`src/rtl/alu_ctrl_fsm.sv`:
```
// alu_ctrl_fsm: button debounce and press-driven ALU control FSM.
// Optional back button enabled by defining ALU_CTRL_BACK_EN.

// Synchroniser, debouncer and rising-edge press detector.
module alu_ctrl_deb #(
    parameter int DEB_CYCLES = 16
) (
    input  logic clk,
    input  logic rst,
    input  logic i_raw,
    output logic o_press
);
    localparam int CW = $clog2(DEB_CYCLES + 1);
    localparam logic [CW-1:0] CMAX = CW'(DEB_CYCLES - 1);

    logic          r_s1;
    logic          r_s2;
    logic          r_db;
    logic          r_db_q;
    logic [CW-1:0] r_cnt;

    // Two-FF synchroniser for the asynchronous button.
    always_ff @(posedge clk) begin
        if (rst) begin
            r_s1 <= 1'b0;
            r_s2 <= 1'b0;
        end else begin
            r_s1 <= i_raw;
            r_s2 <= r_s1;
        end
    end

    // Accept a new level only after it has been stable long enough;
    // any bounce back to the current level restarts the count.
    always_ff @(posedge clk) begin
        if (rst) begin
            r_cnt  <= '0;
            r_db   <= 1'b0;
            r_db_q <= 1'b0;
        end else begin
            r_db_q <= r_db;
            if (r_s2 != r_db) begin
                if (r_cnt == CMAX) begin
                    r_db  <= r_s2;
                    r_cnt <= '0;
                end else begin
                    r_cnt <= r_cnt + CW'(1);
                end
            end else begin
                r_cnt <= '0;
            end
        end
    end

    assign o_press = r_db & ~r_db_q;
endmodule

module alu_ctrl_fsm #(
    parameter int DEB_CYCLES = 16,
    parameter int FN_W       = 4
) (
    input  logic            clk,
    input  logic            rst,
    input  logic            btn_center,
`ifdef ALU_CTRL_BACK_EN
    input  logic            btn_back,
`endif
    output logic [1:0]      reg_ctrl,
    output logic [FN_W-1:0] fn,
    output logic            valid
);
    localparam logic [FN_W-1:0] FN_ADD  = FN_W'(0);
    localparam logic [FN_W-1:0] FN_SUB  = FN_W'(1);
    localparam logic [FN_W-1:0] FN_MOD3 = FN_W'(2);
    localparam logic [FN_W-1:0] FN_NONE = {FN_W{1'b1}};

    typedef enum logic [2:0] {
        S_WAIT_A = 3'd0,
        S_WAIT_B = 3'd1,
        S_ADD    = 3'd2,
        S_SUB    = 3'd3,
        S_MOD3   = 3'd4
    } state_t;

    state_t          r_state;
    state_t          w_nxt;
    logic [1:0]      w_ld;
    logic [1:0]      r_reg_ctrl;
    logic [FN_W-1:0] r_fn;
    logic            r_valid;
    logic            w_fwd;

    alu_ctrl_deb #(.DEB_CYCLES(DEB_CYCLES)) u_deb_fwd (
        .clk     (clk),
        .rst     (rst),
        .i_raw   (btn_center),
        .o_press (w_fwd)
    );

`ifdef ALU_CTRL_BACK_EN
    logic w_bk;

    alu_ctrl_deb #(.DEB_CYCLES(DEB_CYCLES)) u_deb_bk (
        .clk     (clk),
        .rst     (rst),
        .i_raw   (btn_back),
        .o_press (w_bk)
    );
`endif

    function automatic logic [FN_W-1:0] f_fn(input state_t s);
        case (s)
            S_ADD:   return FN_ADD;
            S_SUB:   return FN_SUB;
            S_MOD3:  return FN_MOD3;
            default: return FN_NONE;
        endcase
    endfunction

    function automatic logic f_valid(input state_t s);
        return (s == S_ADD) || (s == S_SUB) || (s == S_MOD3);
    endfunction

    // Next state and load pulse; forward press takes priority over back.
    always_comb begin
        w_nxt = r_state;
        w_ld  = 2'b00;
        case (r_state)
            S_WAIT_A: begin
                if (w_fwd) begin
                    w_nxt = S_WAIT_B;
                    w_ld  = 2'b01;
                end
`ifdef ALU_CTRL_BACK_EN
                else if (w_bk) w_nxt = S_MOD3;
`endif
            end
            S_WAIT_B: begin
                if (w_fwd) begin
                    w_nxt = S_ADD;
                    w_ld  = 2'b10;
                end
`ifdef ALU_CTRL_BACK_EN
                else if (w_bk) w_nxt = S_WAIT_A;
`endif
            end
            S_ADD: begin
                if (w_fwd) w_nxt = S_SUB;
`ifdef ALU_CTRL_BACK_EN
                else if (w_bk) w_nxt = S_WAIT_B;
`endif
            end
            S_SUB: begin
                if (w_fwd) w_nxt = S_MOD3;
`ifdef ALU_CTRL_BACK_EN
                else if (w_bk) w_nxt = S_ADD;
`endif
            end
            S_MOD3: begin
                if (w_fwd) w_nxt = S_WAIT_A;
`ifdef ALU_CTRL_BACK_EN
                else if (w_bk) w_nxt = S_SUB;
`endif
            end
            default: w_nxt = S_WAIT_A;
        endcase
    end

    // State register with outputs registered from the next state.
    always_ff @(posedge clk) begin
        if (rst) begin
            r_state    <= S_WAIT_A;
            r_reg_ctrl <= 2'b00;
            r_fn       <= FN_NONE;
            r_valid    <= 1'b0;
        end else begin
            r_state    <= w_nxt;
            r_reg_ctrl <= w_ld;
            r_fn       <= f_fn(w_nxt);
            r_valid    <= f_valid(w_nxt);
        end
    end

    assign reg_ctrl = r_reg_ctrl;
    assign fn       = r_fn;
    assign valid    = r_valid;
endmodule

```
`config.mk`:
```
export PLATFORM = asap7
export DESIGN_NAME = alu_ctrl_fsm
export DESIGN_NICKNAME = d
export VERILOG_FILES = /design/src/rtl/alu_ctrl_fsm.sv
export SDC_FILE = /design/constraint.sdc
export NUM_CORES = 1
export LEC_CHECK = 0
export BUFFER_PORTS_ARGS = -buffer_cell BUFx3_ASAP7_75t_R
export CAP_MARGIN = 20
export CORE_MARGIN = 0.5
export CORE_UTILIZATION = 50
export CORNER = TC
export CTS_BUF_LIST = BUFx16f_ASAP7_75t_R
export CTS_CLUSTER_DIAMETER = 30
export DETAILED_ROUTE_END_ITERATION = 10
export MAX_ROUTING_LAYER = M5
export PLACE_DENSITY = 0.73
export SETUP_SLACK_MARGIN = 40.0
export SKIP_LAST_GASP = 1
export SYNTH_ARGS = -nofsm -noshare
export SYNTH_HDL_FRONTEND = slang
export SYNTH_SLANG_ARGS = --single-unit
```
`constraint.sdc`:
```
# times in ps, capacitances in fF
create_clock -name clk -period 450 [get_ports clk]
set_input_delay 22.5 -clock clk [delete_from_list [all_inputs] [get_ports clk]]
set_output_delay 22.5 -clock clk [all_outputs]
set_load 5 [all_outputs]
```
==> key figures, run 1 <==
Outcome
  • Outcome: finished clean

Worst setup path
  • Number of cells on the critical path: 3
  • Critical Path, Cell by Cell: INVx2 > AO211x2 > OA22x2
  • Worst r2r src: u_deb_fwd.r_db$_SDFFE_PP0P_
  • Max FO, Critical Path: 8
  • R2R setup slack: 260 ps
  • FF-to-FF End: fn[2]$_SDFF_PP1_
  • Worst Path Arrival: ~210 ps
  • Critical path destination: fn[2]$_SDFF_PP1_
  • CP required: 474 ps
  • Crit path capture type: register
  • Crit. Startpoint: u_deb_fwd.r_db$_SDFFE_PP0P_
  • Critical path class: reg -> reg
  • Slowest stage delay, CP: roughly 80 ps
  • Slowest-stage cell, CP: DFFHQNx1
  • Depth of the most critical reg-to-reg path: 3
  • Startpoint type of the worst setup path: register
  • Delay-heaviest family, CP: flip-flops
  • Bufs and invs on worst path: 1

Timing
  • Layout Skew: between 1.5 and 2 ps
  • Endpoints failing hold: 0
  • Measured slew at the worst slew-check pin: 81.38 ps
  • Max Freq: 5252 MHz
  • Final Setup Violations: 0
  • Relative slew margins: 74.57%
  • Min Hold Slack: between 4 and 5 ps
  • Slew Limit Fails: 0
  • Minimum clock period: 190.4 ps
  • Setup tns final: 0 ps
  • RSZ-0062 raised after global routing: false
  • Final worst-path cycle share: between 40% and 50%

Placed design
  • Gpl congestion: 0.5037
  • IO Port Bufs: 9
  • Area after DPL: 12.29 µm²
  • Post-DP HPWL: 102.8 µm

Floorplanning
  • CORE AREA: 21.07 µm²
  • Num rows: 17
  • Num ports: 10
  • Die Wd: between 5 and 6 µm
  • Initial core utilization: 51.63%
  • Die area: 32.08 µm²
  • Die H: roughly 5.7 µm

Route
  • TritonRoute pass-1 iters: 2
  • DR DRC count: 0
  • Detailed Route Iter0 Violations: 9
  • Vias per std cell: 5.265
  • Vias: 616
  • Total Wirelength: 138 µm
  • Drt wl/cell: ~1.2 µm
  • ANT nets after route: 0

Clock network
  • CTS Buf Count: 3
  • TritonCTS clock tree: done
  • Worst-skew pair later-pin latency: 36 ps
  • CTS Root Cell: BUFx16f
  • CTS max path bufs: 2
  • H-tree depth: 1
  • Clock-pin transition on the worst setup and hold timing paths: 10 ps
  • CTS hold repair buffers: 0
  • CTS-repair resized insts: 0
  • Post-CTS setup buffers: 0
  • Clock sink count: 18

Synth
  • XOR/XNOR Fraction of Synth Area: 4.558%
  • FFs w/ async S/R, synth: 0%
  • Synth top area share: 48.26%
  • Unique masters post-synth: 27
  • Area share of fa/ha/maj cells after synthesis: 0%
  • Simple-Gate Fraction of Synth Area: 22.92%
  • Post-synth net total: 76
  • Top cells by count, synth: 18 x DFFHQNx1, 11 x INVx1, 4 x AND3x1, 4 x NAND2x1
  • Mean post-synth cell area: between 0.1 and 0.15 µm²
  • Post-synthesis sequential area ratio: 48.26%
  • Number of synthesized register bits: 18
  • Post-Syn Area: 10.88 µm²
  • Ys flop type: DFFHQNx1
  • Dominant cell type by area after synthesis: DFFHQNx1
  • Most common cell in the netlist: DFFHQNx1
  • Synth warn: 1
  • Largest cells by area after synthesis: DFFHQNx1 48%, INVx1 4.4%, AND3x1 3.2%, NAND2x1 3.2%, OAI21x1 3.2%
  • Complex-gate fraction of the synthesized area: around 15%
  • Mapped Cells: 73
  • Main combinational cell family by area after synthesis: simple AND/OR/NAND/NOR gates

Power
  • Peak VDD IR: 3321 µV
  • Pwr Density: 8745 nW/µm²
  • Switching share of total power: between 10% and 20%
  • P_int: between 0.09 and 0.1 mW
  • Switching pwr: 0.02042 mW
  • Sequential Power Share: 41.7%
  • Lkg Pwr: between 10 and 15 nW
  • Fraction of power consumed by combinational cells: ~2.1%
  • Clock power share: a little under three fifths

Final layout
  • Fin nets: just under 90
  • Fin area: 13.31 µm²
  • Final antenna diode count: 0
  • Layout Area Growth over Synthesis: 22.38%
  • Share of layout cells above drive strength 1: 37.35%

Global routing
  • GRT overflow: 0
  • Global-route wire length before repair: 238 µm
  • GRT Util Overall: 8.372%
  • Vias in the first global route: about 590
  • Largest net degree at the start of global routing: 11

Flow run
  • Max Cap Viol: 0

Hold path
  • Worst Hold Class: in -> reg
-- worst register-to-register path, stage delays in order (launching register included) --
cell and delay, ps:
DFFHQNx1 80, INVx2 31, AO211x2 42, OA22x2 25
-- cell families after synthesis --
| group | Yosys count |
|---|---|
| XOR/XNOR | 3 |
| buffers and inverters | 16 |
| AND/OR/NAND/NOR | 24 |
| flip-flops | 18 |
| AO/OA/AOI/OAI | 12 |
-- through the flow --
stage / setup WS, ps / utilization (%) / power [mW] / std cells
after floorplan: 277.2 / - / 0.05177 / 73
after global placement: 258.3 / 58.34 / 0.05201 / 113
after detailed placement: 255.8 / 58.34 / 0.05201 / 113
after CTS: 259.4 / 63.18 / 0.1165 / 117
after global routing: 255.5 / 63.18 / 0.1184 / 117
final: 259.6 / 63.18 / 0.1164 / 117
-- area by class of cell --
| class | count | area [µm²] |
|---|---|---|
| clock inverters | 1 | 0.05832 |
| multi-input cells | 39 | 4.636 |
| inverters | 13 | 0.6269 |
| well taps | 34 | 0.9914 |
| flip-flops and latches | 18 | 5.249 |
| clock buffers | 3 | 0.9623 |
| repair buffers | 9 | 0.7873 |
| fillers | 92 | 7.757 |
-- per-layer routing --
metal	part of all wire, %	wire [µm]	global-route usage (%)
M4	7.2	10	2.017
M7	0	0	-
M2	38	53	14.00
M6	0	0	-
M5	2.9	4	3.120
M3	49	68	12.49
-- registers in the layout (all words and copies together) (netlist names) --
| signal | flops |
|---|---|
| reg_ctrl | 2 |
| valid | 1 |
| fn | 3 |
| u_deb_fwd.r_db | 1 |
| u_deb_fwd.r_s1 | 1 |
| r_state | 3 |
| u_deb_fwd.r_s2 | 1 |
| u_deb_fwd.r_cnt | 5 |
| u_deb_fwd.r_db_q | 1 |
-- worst min-delay path by stage --
| stage | from | end | cells after the start | slack, ps |
|---|---|---|---|---|
| floorplan | btn_center | u_deb_fwd.r_s1$_SDFF_PP0_ | 1 | 29 |
| global placement | btn_center | u_deb_fwd.r_s1$_SDFF_PP0_ | 2 | 44 |
| detailed placement | rst | r_state[2]$_SDFF_PP0_ | 2 | 44 |
| CTS | rst | r_state[2]$_SDFF_PP0_ | 2 | 5 |
| global route | btn_center | u_deb_fwd.r_s1$_SDFF_PP0_ | 2 | 6 |
| finish | rst | r_state[2]$_SDFF_PP0_ | 2 | 5 |
-- power groups by stage --
stage / clock [mW] / combinational, mW / sequential [mW]
after floorplan: 0 / 0.00221 / 0.0496
after global placement: 0 / 0.00244 / 0.0496
after detailed placement: 0 / 0.00243 / 0.0496
after CTS: 0.0654 / 0.00245 / 0.0486
after global routing: 0.0673 / 0.00257 / 0.0485
final: 0.0654 / 0.00246 / 0.0486
-- cell usage in the layout, fill, tap and decap left out, drive strengths merged --
master,Yosys,routed
OA211,2,2
AND3,7,7
AND2,3,3
BUF,3,12
OA22,1,1
OR3,2,2
XOR2,3,3
OA21,2,2
DFFHQN,18,18
NOR3,1,1
OA31,1,1
AND4,2,2
OAI21,3,3
AND5,1,1
AO211,1,1
OR5,1,1
INV,13,14
OAI22,1,1
AOI21,1,1
OR4,1,1
NAND2,4,4
NOR2,2,2
(Power assumes the default switching activity.)
==> run 2, diff against run 1 <==
PLACE_DENSITY = 0.75   (was 0.73)
clock period = 156 ps   (was 450 ps; I/O delays follow)
==> run 2 against run 1 <==
  * The run now ends with negative setup slack unresolved
  * Clock-buffer cell count stayed put
  * Total power grew to 2.9 times the previous value
  * Clock power grew to 2.9 times the previous value
  * Utilization is 8.7 points higher
  * Worst setup slack worse by 270 ps
  * Non-clock buffer count is 19 higher
  * Register-to-register slack worse by 270 ps
  * Global-route usage is 1.2 points higher
  * Largest cell class unchanged
==> key figures, run 2 (synthesis results as in run 1) <==
Timing
  • Slew Limit Fails: 0
  • Endpoints failing hold: 0
  • Min Hold Slack: a little under 6 ps
  • Max Freq: 5874 MHz
  • Setup ws final: -14.23 ps
  • Measured slew at the worst slew-check pin: 59.65 ps
  • Relative slew margins: 81.36%
  • RSZ-0062 raised after global routing: true
  • Final worst-path cycle share: 109.1%
  • Final Setup Violations: 15
  • Layout Skew: 1.323 ps
  • Minimum clock period: 170.2 ps

Route
  • TritonRoute pass-1 iters: 1
  • Drt wl/cell: between 1 and 1.5 µm
  • Total Wirelength: around 150 µm
  • Vias: 703
  • DR DRC count: 0
  • ANT nets after route: 0
  • Vias per std cell: just over 5
  • Detailed Route Iter0 Violations: 0

Clock network
  • Worst-skew pair later-pin latency: 36 ps
  • CTS Buf Count: 3
  • CTS Root Cell: BUFx16f
  • Clock sink count: 18
  • TritonCTS clock tree: done
  • Clock-pin transition on the worst setup and hold timing paths: 10 ps
  • H-tree depth: 1
  • CTS max path bufs: 2

Final layout
  • Max reg flops: 5
  • Most frequent cells in the layout: 24 x BUFx3, 17 x DFFHQNx1, 8 x INVx1
  • Layout Area Growth over Synthesis: 39.27%
  • Fin nets: 106
  • Final antenna diode count: 0
  • Top reg by flops: u_deb_fwd.r_cnt
  • Share of layout cells above drive strength 1: 52.94%
  • Fin area: between 15 and 20 µm²
  • Commonest non-fill, non-tap cell in the layout: BUFx3

Worst setup path
  • Depth of the most critical reg-to-reg path: 4
  • Slowest-stage cell, CP: DFFHQNx1
  • R2R setup slack: -14 ps
  • Bufs and invs on worst path: 2
  • Slowest stage delay, CP: ~56 ps
  • Crit path capture type: register
  • Startpoint type of the worst setup path: register
  • Max FO, Critical Path: 5
  • FF-to-FF End: fn[2]$_SDFF_PP1_
  • Critical Path, Cell by Cell: BUFx3 > INVx4 > AO211x2 > OA22x2
  • CP required: 180 ps
  • Critical path class: reg -> reg
  • Delay-heaviest family, CP: compound AO/OA/AOI/OAI gates
  • Worst Path Arrival: approximately 190 ps
  • Worst r2r src: u_deb_fwd.r_db$_SDFFE_PP0P_

Placed design
  • Post-DP HPWL: 111.1 µm
  • IO Port Bufs: 9
  • Post-Place Setup Slack: -17.58 ps
  • Area after DPL: roughly 14 µm²
  • Gpl congestion: 0.4949

Floorplanning
  • Num rows: 17
  • CORE AREA: 21.07 µm²
  • Die area: 32.08 µm²
  • Num ports: 10
  • Initial core utilization: approximately half
  • Die H: 5.664 µm
  • Die Wd: 5.664 µm

Power
  • Lkg Pwr: 16.83 nW
  • Peak VDD IR: 10,760 µV
  • Pwr Density: 22,340 nW/µm²

Flow run
  • Max Cap Viol: 0

Global routing
  • GRT Util Overall: 9.589%
  • Largest net degree at the start of global routing: 11
  • GRT overflow: 0
  • Global-route wire length before repair: roughly 270 µm
  • Vias in the first global route: 671

Hold path
  • Hold depth: 3
  • Hold Path Origin: rst
  • Worst Hold Class: in -> reg
  • Hold EP: r_state[2]$_SDFF_PP0_

Outcome
  • Failing checks: negative setup slack
  • Outcome: complete, but fails checks
-- run 2: cell count changes in the layout (fill, tap and decap cells not counted) --
| cell | before | now |
|---|---|---|
| BUFx2 | 0 | 2 |
| INVx2 | 2 | 4 |
| INVx4 | 1 | 2 |
| DFFHQNx2 | 0 | 1 |
| DFFHQNx1 | 18 | 17 |
| BUFx6f | 0 | 2 |
| INVx1 | 11 | 8 |
| BUFx3 | 9 | 24 |
-- run 2: where the power goes --
part	internal (mW)	switching, mW	total, mW
logic	0.00459	0.00482	0.00942
clock network	0.135	0.0544	0.189
registers	0.139	0.000679	0.140
total	0.278	0.0599	0.338
-- run 2: repair_timing --
action | CTS | global route
hold buffers | 2 | 0
setup endpoints to repair | 22 | 23
setup buffers | 1 | 2
resized for setup | 4 | 1
endpoints found under the hold margin | 5 | 0
pin swaps | 4 | 7
-- run 2: worst max-delay path by stage --
stage / from / to / slack (ps) / cells past startpoint
floorplan: u_deb_fwd.r_cnt[0]$_SDFF_PP0_ / u_deb_fwd.r_db$_SDFFE_PP0P_ / -16 / 3
global placement: u_deb_fwd.r_db$_SDFFE_PP0P_ / fn[2]$_SDFF_PP1_ / -15 / 4
detailed placement: u_deb_fwd.r_db$_SDFFE_PP0P_ / fn[2]$_SDFF_PP1_ / -18 / 4
CTS: u_deb_fwd.r_db$_SDFFE_PP0P_ / fn[1]$_SDFF_PP1_ / -14 / 4
global route: u_deb_fwd.r_db$_SDFFE_PP0P_ / fn[2]$_SDFF_PP1_ / -17 / 4
finish: u_deb_fwd.r_db$_SDFFE_PP0P_ / fn[2]$_SDFF_PP1_ / -14 / 4
-- run 2: through the flow --
stage | util, % | power [mW] | setup TNS, ps | std cells
floorplan | - | 0.1494 | -90.15 | 73
global placement | 64.50 | 0.1512 | -156.0 | 127
detailed placement | 64.50 | 0.1514 | -175.8 | 127
CTS | 71.00 | 0.3396 | -134.4 | 134
global route | 71.90 | 0.3446 | -187.8 | 136
finish | 71.90 | 0.3384 | -130.2 | 136
-- run 2: worst register-to-register path, stage delays in order, from the launching register on --
cell and delay [ps]:
DFFHQNx1 56, BUFx3 31, INVx4 13, AO211x2 34, OA22x2 25
-- run 2: cell type report --
type	count	area [µm²]
Multi-Input combinational cell	39	4.636
Clock buffer	3	0.9623
Tap cell	34	0.9914
Timing Repair Buffer	28	2.537
Clock inverter	1	0.05832
Inverter	13	0.6998
Fill cell	109	5.919
Sequential cell	18	5.263
-- run 2: routing by layer --
| metal | GRT usage [%] | vias up | wire, µm |
|---|---|---|---|
| M6 | - | 0 | 0 |
| M2 | 16.44 | 363 | 63 |
| M5 | 3.120 | 0 | 4 |
| M4 | 3.170 | 9 | 8 |
| M7 | - | - | 0 |
| M1 | - | 300 | - |
| M3 | 13.70 | 31 | 77 |
==> run 3, diff against run 2 <==
CTS_BUF_LIST = BUFx4_ASAP7_75t_R BUFx8_ASAP7_75t_R   (was BUFx16f_ASAP7_75t_R)
==> run 3 against run 2 <==
  * Critical path depth unchanged
  * Worst setup slack got worse by 0.18 ps
  * Sequential power about the same
  * Combinational power is 14% higher
  * Wire length unchanged
  * Cell count grew 2.9%
  * Via count grew 2.6%
  * Non-clock buffer count increased by 4
  * The run still ends with negative setup slack unresolved
  * Critical path type unchanged
  * Register-to-register slack is essentially flat
  * First-iteration DRC count unchanged
==> key figures, run 3 (synthesis results as in run 1) <==
Outcome
  • Outcome: complete, but fails checks
  • Failing checks: negative setup slack

Placed design
  • Post-DP HPWL: between 100 and 150 µm
  • IO Port Bufs: 9
  • Gpl congestion: around 0.5
  • Placed insts: 127

Route
  • Drt wl/cell: 1.100 µm
  • Detailed Route Iter0 Violations: 0
  • Vias per std cell: 5.150
  • ANT nets after route: 0
  • Vias: between 700 and 800
  • DR DRC count: 0
  • Wl on M2: 62 µm
  • DR WL M3: approximately 80 µm
  • TritonRoute pass-1 iters: 1
  • Total Wirelength: 154 µm
  • M4 routed WL: 6 µm

Timing
  • Layout Skew: 2.150 ps
  • Max Freq: 5868 MHz
  • Endpoints failing hold: 0
  • Setup ws final: -14.41 ps
  • Final Setup Violations: 15
  • Measured slew at the worst slew-check pin: 61.27 ps
  • RSZ-0062 raised after global routing: true
  • Relative slew margins: between 80 and 90%
  • Minimum clock period: 170.4 ps
  • Final worst-path cycle share: 109.2%
  • Slew Limit Fails: 0

Global routing
  • Vias in the first global route: 682
  • GRT Util Overall: 9.353%
  • Largest net degree at the start of global routing: 11
  • Global-route wire length before repair: 259 µm
  • GRT overflow: 0

Worst setup path
  • Startpoint type of the worst setup path: register
  • Bufs and invs on worst path: 2
  • Worst Path Arrival: 211 ps
  • CP required: roughly 200 ps
  • Critical Path, Cell by Cell: BUFx3 > INVx4 > AO211x2 > OA22x2
  • Crit path capture type: register
  • Slowest stage delay, CP: around 59 ps
  • Max FO, Critical Path: 5
  • Delay-heaviest family, CP: flip-flops
  • Critical path class: reg -> reg
  • Slowest-stage cell, CP: DFFHQNx1

Floorplanning
  • Initial core utilization: 51.63%
  • Die area: approximately 32 µm²
  • Die Wd: ~5.7 µm
  • CORE AREA: 21.07 µm²
  • Num ports: 10
  • Die H: 5.664 µm
  • Num rows: 17

Clock network
  • Worst-skew pair later-pin latency: roughly 51 ps
  • Clock-pin transition on the worst setup and hold timing paths: 20 ps
  • CTS Root Cell: BUFx4
  • CTS max path bufs: 2
  • CTS Buf Count: 3
  • Clock sink count: 18
  • H-tree depth: 1
  • TritonCTS clock tree: done

Power
  • Switching share of total power: 19.59%
  • Pwr Density: 16,470 nW/µm²
  • Lkg Pwr: 16.46 nW
  • P_int: 0.1983 mW
  • Clock power share: 40.0%
  • Sequential Power Share: a little under three fifths
  • Fraction of power consumed by combinational cells: 4.3%
  • Power after layout: 0.2467 mW
  • Switching pwr: roughly 0.048 mW
  • Peak VDD IR: approximately 7900 µV

Final layout
  • Final cell count without fillers: 140
  • Reg area: 5.263 µm²
  • Share of layout cells above drive strength 1: 54.72%
  • Final antenna diode count: 0
  • Top reg by flops: u_deb_fwd.r_cnt
  • Layout Area Growth over Synthesis: 37.66%
  • Most frequent cells in the layout: 24 x BUFx3, 17 x DFFHQNx1, 8 x INVx1
  • Multi-input logic area: 4.636 µm²
  • Commonest non-fill, non-tap cell in the layout: BUFx3
  • Max reg flops: 5
  • Fin nets: 110
  • Fillers: 103

Hold path
  • Worst Hold Class: in -> reg

Flow run
  • Max Cap Viol: 0
run 3: final timing paths:
kind | from | to | slack [ps] | cells after the start
max | u_deb_fwd.r_db$_SDFFE_PP0P_ | fn[2]$_SDFF_PP1_ | -14 | 4
min | btn_center | u_deb_fwd.r_s1$_SDFF_PP0_ | 7 | 4
max reg2reg | u_deb_fwd.r_db$_SDFFE_PP0P_ | fn[2]$_SDFF_PP1_ | -14 | 4
min reg2reg | u_deb_fwd.r_s1$_SDFF_PP0_ | u_deb_fwd.r_s2$_SDFF_PP0_ | 52 | 1
run 3: through the flow:
stage | instance area (µm²) | util, % | hold slack [ps] | worst slack, ps | setup TNS (ps)
4_1_cts | 14.64 | 69.48 | 6.510 | -13.89 | -133.4
5_1_grt | 14.97 | 71.07 | 5.928 | -18.02 | -190.6
2_1_floorplan | 10.95 | - | 13.85 | -15.77 | -90.15
6_report | 14.97 | 71.07 | 6.886 | -14.41 | -127.0
3_3_place_gp | 13.59 | 64.50 | 29.29 | -15.43 | -156.0
3_5_place_dp | 13.59 | 64.50 | 29.12 | -17.58 | -175.8
run 3: timing repair:
action / CTS / global route
pin swaps: 7 / 5
setup buffers: 1 / 3
endpoints found under the setup margin: 22 / 23
gates resized for setup: 4 / 2
hold endpoints to repair: 9 / 0
gates cloned: 0 / 0
hold buffers: 5 / 0
run 3: cell type report:
type                            count  share of cell area [%]
Inverter                           13                   4.674
Sequential cell                    18                   35.15
Tap cell                           34                   6.621
Timing Repair Buffer               32                   19.38
Clock buffer                        4                   3.213
Multi-Input combinational cell     39                   30.96
run 3: tightest hold or removal path, delay by kind of cell:
family / cells / cell delay [ps]
buffers and inverters: 3 / 47
and+or+nand+nor: 1 / 18
run 3: power by group through the flow:
stage | Sequential [mW] | Clock (mW) | Combinational, mW
CTS | 0.137 | 0.0993 | 0.0107
finish | 0.137 | 0.0987 | 0.0107
detailed placement | 0.143 | 0 | 0.00859
floorplan | 0.143 | 0 | 0.00643
global placement | 0.143 | 0 | 0.00846
global route | 0.137 | 0.102 | 0.0111
run 3: per-layer routing:
layer | up-vias | part of all wire (%) | global-route usage [%]
M1 | 308 | - | -
M2 | 380 | 40 | 15.07
M3 | 24 | 52 | 14.36
M4 | 9 | 3.9 | 1.873
M5 | 0 | 3.2 | 4.012
M6 | 0 | 0 | -
M7 | - | 0 | -
